<file path="src/rtl/route_demux.sv">
// route_demux
//   Input-side demultiplexer of a mesh router. Each incoming flit is steered to
//   the input buffer of its virtual channel, and the next hop is computed with
//   XY dimension-order routing. All outputs are registered, one cycle after the
//   flit is presented.
//
//   Optional feature: define ROUTE_DEMUX_CHECK_EN to enable per-VC packet
//   protocol checking. This covers framing, full-buffer drops and the error
//   pulse. Without it, every valid flit with an in-range vc_id is written and
//   error_o is tied low.
//
//   Flit layout (MSB..LSB):
//     data_i : {label[1:0], vc_id[VC_ID_W-1:0], payload[15:0]}
//     data_o : {label[1:0], payload[15:0]}   (vc_id stripped)
//   On head flits, payload[7:4] is x_dest and payload[3:0] is y_dest.
//   Label encoding: HEAD=0, BODY=1, TAIL=2, HEADTAIL=3.
//   Port encoding : LOCAL=0, NORTH=1, SOUTH=2, WEST=3, EAST=4.
//
//   Ports:
//     clk         clock, rising edge
//     resetn      asynchronous active-low reset
//     data_i      flit from the upstream link
//     valid_i     data_i carries a flit this cycle
//     is_full_i   per-VC input buffer full flags
//     data_o      registered flit without its vc_id
//     write_o     one-hot per-VC write strobe, aligned with data_o
//     out_port_o  routed next hop, aligned with data_o
//     error_o     one-cycle protocol-violation pulse, aligned with data_o
//
//   Per-VC FSM (present only when checking is enabled):
//     state | meaning
//     IDLE  | between packets; expecting HEAD or HEADTAIL
//     PKT   | inside a packet; expecting BODY or TAIL
module route_demux #(
  parameter int VC_NUM    = 2,
  parameter int X_CURRENT = 0,
  parameter int Y_CURRENT = 0,
  localparam int VC_SIZE  = $clog2(VC_NUM),
  localparam int VC_ID_W  = (VC_SIZE < 1) ? 1 : VC_SIZE,
  localparam int FLIT_W   = 18 + VC_ID_W,
  localparam int NOVC_W   = 18
) (
  input  logic              clk,
  input  logic              resetn,
  input  logic [FLIT_W-1:0] data_i,
  input  logic              valid_i,
  input  logic [VC_NUM-1:0] is_full_i,
  output logic [NOVC_W-1:0] data_o,
  output logic [VC_NUM-1:0] write_o,
  output logic [2:0]        out_port_o,
  output logic              error_o
);

  typedef enum logic [1:0] {HEAD = 2'd0, BODY = 2'd1, TAIL = 2'd2, HEADTAIL = 2'd3} flit_label_t;
  typedef enum logic [2:0] {LOCAL = 3'd0, NORTH = 3'd1, SOUTH = 3'd2, WEST = 3'd3, EAST = 3'd4} port_t;

  localparam logic [3:0] X_CUR = 4'(X_CURRENT);
  localparam logic [3:0] Y_CUR = 4'(Y_CURRENT);

  flit_label_t       label;
  logic [31:0]       vc_ext;
  logic [15:0]       payload;
  logic              is_head;
  logic              vc_ok;
  logic              drop;
  logic              accept;
  port_t             route;
  port_t             lat_sel;
  port_t             out_d;
  logic [NOVC_W-1:0] data_d;
  logic [VC_NUM-1:0] write_d;
  port_t             port_lat_q [VC_NUM];
  port_t             port_lat_d [VC_NUM];

  assign label   = flit_label_t'(data_i[FLIT_W-1 -: 2]);
  assign vc_ext  = 32'(data_i[16 +: VC_ID_W]);
  assign payload = data_i[15:0];
  assign is_head = (label == HEAD) || (label == HEADTAIL);
  // Not a constant check: vc_id can be out of range when VC_NUM is not a power of two.
  assign vc_ok   = (vc_ext < 32'(VC_NUM));

  always_comb begin
    route = LOCAL;
    if (payload[7:4] > X_CUR)      route = EAST;
    else if (payload[7:4] < X_CUR) route = WEST;
    else if (payload[3:0] > Y_CUR) route = SOUTH;
    else if (payload[3:0] < Y_CUR) route = NORTH;
  end

`ifdef ROUTE_DEMUX_CHECK_EN
  typedef enum logic {VC_IDLE = 1'b0, VC_PKT = 1'b1} vc_state_t;

  vc_state_t state_q [VC_NUM];
  vc_state_t state_d [VC_NUM];
  vc_state_t cur_state;
  logic      full_sel;
  logic      proto_bad;
  logic      error_q;
  logic      error_d;

  assign error_o = error_q;
`else
  logic unused_full;

  assign unused_full = ^is_full_i;
  assign error_o     = 1'b0;
`endif

  always_comb begin
    lat_sel    = LOCAL;
    port_lat_d = port_lat_q;
    write_d    = '0;
    drop       = !vc_ok;
`ifdef ROUTE_DEMUX_CHECK_EN
    state_d   = state_q;
    cur_state = VC_IDLE;
    full_sel  = 1'b0;
    error_d   = 1'b0;
`endif

    for (int i = 0; i < VC_NUM; i++) begin
      if (vc_ext == 32'(i)) begin
        lat_sel = port_lat_q[i];
`ifdef ROUTE_DEMUX_CHECK_EN
        cur_state = state_q[i];
        full_sel  = is_full_i[i];
`endif
      end
    end

`ifdef ROUTE_DEMUX_CHECK_EN
    proto_bad = is_head ? (cur_state == VC_PKT) : (cur_state == VC_IDLE);
    drop      = !vc_ok || full_sel || proto_bad;
    error_d   = valid_i && drop;
`endif

    accept = valid_i && !drop;

    for (int i = 0; i < VC_NUM; i++) begin
      if (accept && (vc_ext == 32'(i))) begin
        write_d[i] = 1'b1;
        if (is_head) port_lat_d[i] = route;
`ifdef ROUTE_DEMUX_CHECK_EN
        if (label == HEAD)      state_d[i] = VC_PKT;
        else if (label == TAIL) state_d[i] = VC_IDLE;
`endif
      end
    end

    // Body/tail flits report the port latched by their VC's head.
    out_d  = valid_i ? (is_head ? route : lat_sel) : LOCAL;
    data_d = valid_i ? {label, payload} : '0;
  end

  always_ff @(posedge clk or negedge resetn) begin
    if (!resetn) begin
      data_o     <= '0;
      write_o    <= '0;
      out_port_o <= LOCAL;
      for (int i = 0; i < VC_NUM; i++) port_lat_q[i] <= LOCAL;
`ifdef ROUTE_DEMUX_CHECK_EN
      error_q <= 1'b0;
      for (int i = 0; i < VC_NUM; i++) state_q[i] <= VC_IDLE;
`endif
    end else begin
      data_o     <= data_d;
      write_o    <= write_d;
      out_port_o <= out_d;
      port_lat_q <= port_lat_d;
`ifdef ROUTE_DEMUX_CHECK_EN
      error_q <= error_d;
      state_q <= state_d;
`endif
    end
  end

endmodule

</file>
<file path="config.mk">
export PLATFORM = ihp-sg13g2
export DESIGN_NAME = route_demux
export DESIGN_NICKNAME = d
export VERILOG_FILES = /design/src/rtl/route_demux.sv
export SDC_FILE = /design/constraint.sdc
export NUM_CORES = 1
export LEC_CHECK = 0
export CORE_AREA = 22 22 85 88
export DETAILED_ROUTE_END_ITERATION = 16
export DIE_AREA = 0 0 107 110
export DONT_BUFFER_PORTS = 1
export GPL_TIMING_DRIVEN = 1
export PLACE_DENSITY_LB_ADDON = 0.25
export SKIP_LAST_GASP = 1
export SLEW_MARGIN = 25
export SYNTH_ARGS = -nofsm -noshare
export SYNTH_HDL_FRONTEND = slang
export SYNTH_SLANG_ARGS = --single-unit
</file>
<file path="constraint.sdc">
create_clock -name clk -period 1.99 [get_ports clk]
set_input_delay 0.398 -clock clk [delete_from_list [all_inputs] [get_ports clk]]
set_output_delay 0.398 -clock clk [all_outputs]
set_load 0.03 [all_outputs]
</file>
* After elaboration in Yosys (flattened, before gate mapping)
Cells that the tools add are included.
** Storage, ports and cells
- Bits in registers :: 29
- Input port bits :: 24
- Output and inout port bits :: 24
- Word-level logic and storage cells :: 26
** Operators by class
- Magnitude comparators :: 3
- Equal/unequal tests :: 1
- Mux-type cells :: 9
- Reductions and logical operators :: 8
** Operators by type and width (number)
- $logic_not 32->1 :: 1
- $mux 18 :: 1
- $mux 3 :: 5
- $gt 4x1->1 const B :: 2
- $reduce_and 2->1 :: 2
- $logic_and 1x1->1 :: 3
- $eq 2x2->1 const B :: 1
- $logic_not 2->1 :: 1
- $lt 1x2->1 const B :: 1
- $mux 1 :: 2
- $mux 2 :: 1
- $logic_or 1x1->1 :: 1

* Logic depth before layout (Yosys ltp)
Gate-level depths: netlist of run 1.
- Word-level depth :: 5
- Mapped depth :: 3
- Mapped depth without buffers :: 3

* Least setup slack after synthesis of run 1
OpenSTA, ideal clock, no wires.
- Kind :: in2reg
- From :: input port data_i[17]
- To :: register port_lat_q[2] (netlist name)
- Library setup time :: 0.122 ns
- Data arrival time :: 0.842 ns
- Required time :: 1.868 ns
- Slack :: 1.025 ns
- Stages :: 3
- Buffers on the path :: 0
- Cells stage by stage :: xnor2_1 > and2_1 > mux2_1
** Between the ends
- Longest elaborated chain between the ends :: 3
- Elaborated cells on any way between the ends :: 4
- Classes of those cells :: 1 x eq/ne; 3 x reduce/logical
** RTL lines
- from (decl) :: line 45 : input logic [FLIT_W-1:0] data_i,
- $eq 2x2->1 or $logic_not 2->1 (tied branches) :: line 78 : assign is_head = (label == HEAD) || (label == HEADTAIL);
- $logic_or 1x1->1 * :: line 78
- $reduce_and 2->1 (no line) *
- to (signal assigned) :: line 169 : port_lat_q <= port_lat_d;
- to (decl) :: line 72 : port_t port_lat_q [VC_NUM];
Mark *: on every way between the ends. The rest lies on a longest branch, timed or not.
A chain may end at the register's enable or synchronous reset.

* Worst setup path in the final report of run 1
- From :: register out_port_o[1]
- To :: output port out_port_o[1]
** RTL lines
- from (decl) :: line 50 : output logic [2:0] out_port_o,
- from (signal assigned) :: line 168 : out_port_o <= out_d;
No word-level cell between the ends.

==> out/qor.yml, run 1 <==
outcome:
  status: "complete, no violations"
placed_design:
  gp_congestion: 0.503
  port-buffer-count: 0
  place_area_um2: 1700
  dp_hpwl_mm: 2.22
  dp.cells: 65
hold_path:
  min_from: "data_i[16]"
  hold_path_depth: 1
  min_path_type: "input port to flop"
  worstHoldEndpoint: "write_o[0]$_DFF_PN0_"
detailed_routing:
  vias: 428
  wl_per_cell_um: 40.0
  drc_errors: 0
  finalWirelength_mm: 2.88
  dr.pass1.iters: 4
  drtAntennaViolNets: 0
  drtIter0Drc: 27
  vias_per_cell: 5.94
die:
  top_level_ports: 48
  die_area_um2: 11800
  core_um2: 4040
  nWellTaps: 0
  initial_core_util: 0.426
  die_w_um: 107
  die_h_um: 110
  rows: 17
global_routing:
  grt_start_max_net_pins: 27
  grt_pass1_wl_mm: 4.07
  grt_usage: 0.0363
  grt_pass1_vias: 463
  overflow: 0
  antenna_found_initial: 0
critical_path:
  cp-start-kind: "flop"
  reg2reg_to: "out_port_o[2]$_DFF_PN0_"
  ff2ff_setup_slack_ns: 1.38
  r2r_start: "port_lat_q[2]$_DFFE_PN0P_"
  cp_max_fo: 1
  critPathRequiredTime_ns: 1.59
  crit_type: "flop to primary output"
  r2r_cells: 3
  endpoint_kind: "primary output"
  arrival_ns: 0.49
layout:
  diodes: 0
  final_common_cell: "dfrbpq_1"
  nets: 96
  drive_gt1_frac: 0.0694
  final_util: 0.434
  synthToLayoutAreaGrowth_pct: 2.00
  postLayoutCellArea_um2: 1750
  layout_common_cells: "dfrbpq_1, and2_1, mux2_1"
  layout.cells.non_filler: 72
clock_network:
  ctsResizeCount: 0
  cts_hold_buf: 0
  cts_setup_buffers: 0
  clkTransAtPathRegs_ns: 0.07
  clkSinkCount: 26
  cts_max_level: 2
  clock_latency_ns: 0.21
  cts-root-buf: "buf_2"
  clock_path_buffers: 2
  cts_tree: "built"
  cts_buffers: 5
timing:
  drv_fanout: 0
  setup_viol: 0
  tightest_slew_ns: 0.241
  finalHoldViolations: 0
  rsz0062_at_grt: "false"
  min_period_ns: 0.886
  fmax_mhz: 1130
  fin_crit_sh: 0.445
  final_max_slew_viol_count: 0
  skew_ns: 0.00858
  relSlewSlack: 0.904
  setup_tns_ns: 0
synthesis:
  yosys.cell_types.count: 11
  syn_avg_cell_area_um2: 25.3
  syn_inst: 68
  yosys_warnings: 1
  yosysSeqAreaShare: 0.741
  syn-cell-area_um2: 1720
  synth_seq_cells: 26
power:
  powerDensity_nw_per_um2: 533
  p_leak_nw: 151
  ir_drop_uv: 1690
flow_run:
  maxCapViolations: 0
-- cell usage after synthesis --
cell type / n / area share
tielo: 1 / 0.0042
and2_1: 22 / 0.12
nor2_1: 1 / 0.0042
buf_1: 4 / 0.017
xnor2_1: 1 / 0.0084
dfrbpq_1: 26 / 0.74
or4_1: 1 / 0.0084
o21ai_1: 2 / 0.011
nor2b_1: 2 / 0.011
nor4_1: 1 / 0.0063
mux2_1: 7 / 0.074
-- metal layers --
metal	track usage	routed length (um)	vias to the layer above
Metal3	0.0481	1070	0
Metal1	-	-	242
Metal4	0	0	0
Metal5	0	0	-
Metal2	0.103	1810	186
-- stage by stage --
step	total power, W	setup slack (ns)	hold slack [ns]
finish	0.000935	1.10	0.244
global route	0.000966	1.05	0.224
CTS	0.000943	1.09	0.240
detailed placement	0.000797	0.946	0.312
global placement	0.000797	0.933	0.311
floorplan	0.000793	1.03	0.299
-- cell families after synthesis --
kind of cell | count (synthesis) | share of synthesized area
AOI/OAI and AO/OA | 2 | 0.0105
xor gates and xnor gates | 1 | 0.00844
buffers and inverters | 4 | 0.0169
DFF | 26 | 0.741
muxes | 7 | 0.0738
other | 1 | 0.00422
and+or+nand+nor | 27 | 0.146
-- how the worst max path moves through the flow --
stage | endpoint | start | cells after the start
final | out_port_o[1] | out_port_o[1]$_DFF_PN0_ | 0
after global routing | write_o[1] | write_o[1]$_DFF_PN0_ | 0
after CTS | write_o[1] | write_o[1]$_DFF_PN0_ | 0
after detailed placement | port_lat_q[1]$_DFFE_PN0P_ | data_i[17] | 3
after global placement | port_lat_q[1]$_DFFE_PN0P_ | data_i[17] | 3
after floorplan | port_lat_q[2]$_DFFE_PN0P_ | data_i[17] | 3
-- where the power goes --
| part | internal (W) | switching [W] |
|---|---|---|
| Clock | 0.0000534 | 0.0000979 |
| Combinational | 0.0000179 | 0.0000100 |
| Sequential | 0.000726 | 0.0000298 |
| Total | 0.000798 | 0.000138 |
-- flip-flops by register name (all words and copies together), names as in the netlist --
signal / cells
data_o: 18
port_lat_q: 4
out_port_o: 2
write_o: 2
-- cell type report --
| class | instances | area (um2) |
|---|---|---|
| Sequential cell | 26 | 1270 |
| Multi-Input combinational cell | 37 | 410 |
| Fill cell | 235 | 2290 |
| Clock buffer | 5 | 45.4 |
| Tie cell | 2 | 14.5 |
| Clock inverter | 2 | 10.9 |
(Power assumes the default switching activity.)
==> run 2, diff against run 1 <==
- clock period: 1.99 -> 0.93 ns (I/O delays scaled with it)
==> run 2 against run 1 <==
Die area did not move. Clock skew down 0.0017 ns. Design area unchanged. Count of clock-buffer cells in the layout unchanged. Flip-flop and latch count unchanged. Sequential power grew 110%. Hold slack worse by 0.20 ns. Routed wire length decreased by 1.6%. Clock power increased by 110%. Sequential share of layout area unchanged.
==> out/qor.yml, run 2 (synthesis results as in run 1) <==
outcome:
  status: "complete, no violations"
layout:
  largest_reg_flops: 18  # unchanged
  final_util: 0.434  # unchanged
  nets: 96  # unchanged
  synthToLayoutAreaGrowth_pct: 2.00  # unchanged
  final_common_cell: "dfrbpq_1"
  reg_top3: "data_o (18), port_lat_q (4)"
  diodes: 0  # unchanged
  max_flop_register: "data_o"
  drive_gt1_frac: 0.0694  # unchanged
  layout_common_cells: "dfrbpq_1, and2_1, mux2_1"
detailed_routing:
  route.metal3.wl_mm: 1.11  # +3.6%
  vias_per_cell: 6.01  # +1.2%
  drtAntennaViolNets: 0  # unchanged
  vias: 433  # +1.2%
  finalWirelength_mm: 2.83  # -1.6%
  drtIter0Drc: 19  # -30%
  drc_errors: 0  # unchanged
  wl_metal2_mm: 1.73  # -4.7%
  dr.pass1.iters: 2  # -2
  wl_metal4_um: 0  # unchanged
  wl_per_cell_um: 39.3  # -1.6%
critical_path:
  cp_max_fo: 1  # unchanged
  crit_type: "flop to primary output"
  cp-startpoint: "out_port_o[1]$_DFF_PN0_"
  arrival_ns: 0.48  # about the same
  ff2ff_setup_slack_ns: 0.32  # -1.06 ns
  cp-start-kind: "flop"
  r2r_start: "port_lat_q[2]$_DFFE_PN0P_"
  reg2reg_to: "out_port_o[2]$_DFF_PN0_"
  critPathRequiredTime_ns: 0.74  # -0.85 ns
  r2r_cells: 3  # unchanged
  endpoint_kind: "primary output"
clock_network:
  cts_max_level: 2  # unchanged
  clock_path_buffers: 2  # unchanged
  cts_setup_buffers: 0  # unchanged
  ctsResizeCount: 0  # unchanged
  cts-root-buf: "buf_2"
  clock_latency_ns: 0.20  # about the same
  clkSinkCount: 26  # unchanged
  cts_hold_buf: 0  # unchanged
  cts_buffers: 5  # unchanged
  cts_tree: "built"
  clkTransAtPathRegs_ns: 0.07  # about the same
timing:
  tightest_slew_ns: 0.231  # -0.0101 ns
  fmax_mhz: 1490
  min_period_ns: 0.670
  rsz0062_at_grt: "false"
  setup_viol: 0  # unchanged
  fin_crit_sh: 0.720
  setup_tns_ns: 0  # unchanged
  relSlewSlack: 0.908  # +0.00401
  finalHoldViolations: 0  # unchanged
  drv_fanout: 0  # unchanged
  skew_ns: 0.00692  # -0.00166 ns
  final_max_slew_viol_count: 0  # unchanged
power:
  ir_drop_uv: 2730  # +61%
  power_w: 0.00199  # +110%
  powerDensity_nw_per_um2: 1140  # +110%
  p_leak_nw: 153  # +1.3%
global_routing:
  grt_pass1_vias: 477  # +3.0%
  antenna_found_initial: 0  # unchanged
  overflow: 0  # unchanged
  grt_start_max_net_pins: 27  # unchanged
  grt_pass1_wl_mm: 4.03  # -0.88%
  grt_usage: 0.0364  # +0.0000899
die:
  top_level_ports: 48  # unchanged
  die_w_um: 107  # unchanged
  rows: 17  # unchanged
  die_area_um2: 11800  # unchanged
  nWellTaps: 0  # unchanged
  die_h_um: 110  # unchanged
  initial_core_util: 0.426  # unchanged
  core_um2: 4040  # unchanged
hold_path:
  hold_path_depth: 1  # unchanged
  min_from: "data_i[16]"
  worstHoldEndpoint: "write_o[0]$_DFF_PN0_"
  min_path_type: "input port to flop"
placed_design:
  dp_hpwl_mm: 2.21  # -0.19%
  gp_congestion: 0.503  # about the same
  port-buffer-count: 0  # unchanged
flow_run:
  maxCapViolations: 0  # unchanged
run 2: metal layers:
layer   part of all wire  track usage
Metal5                 0            0
Metal4                 0            0
Metal3              0.39       0.0500
Metal2              0.61        0.101
run 2: area by class of cell:
cell class,count,area [um2]
Fill cell,230,2290
Sequential cell,26,1270
Multi-Input combinational cell,37,410
Clock buffer,5,45.4
Tie cell,2,14.5
Clock inverter,2,10.9
run 2: how the worst max path moves through the flow:
stage | endpoint | cells after the start | slack, ns
2_1_floorplan | port_lat_q[2]$_DFFE_PN0P_ | 3 | 0.18
3_3_place_gp | port_lat_q[1]$_DFFE_PN0P_ | 3 | 0.09
3_5_place_dp | port_lat_q[1]$_DFFE_PN0P_ | 3 | 0.1
4_1_cts | write_o[1] | 0 | 0.24
5_1_grt | write_o[1] | 0 | 0.20
6_report | out_port_o[1] | 0 | 0.26
run 2: per-stage QoR:
stage | instance area [um2] | setup slack (ns) | cells | hold WS, ns
floorplan | 1730 | 0.177 | 69 | 0.246
global placement | 1700 | 0.0867 | 65 | 0.256
detailed placement | 1700 | 0.0955 | 65 | 0.258
CTS | 1750 | 0.240 | 72 | 0.0312
global route | 1750 | 0.197 | 72 | 0.0180
finish | 1750 | 0.260 | 72 | 0.0420
run 2: power by group:
| group | internal (W) | switching, W |
|---|---|---|
| Clock | 0.000114 | 0.000203 |
| Combinational | 0.0000382 | 0.0000209 |
| Sequential | 0.00155 | 0.0000639 |
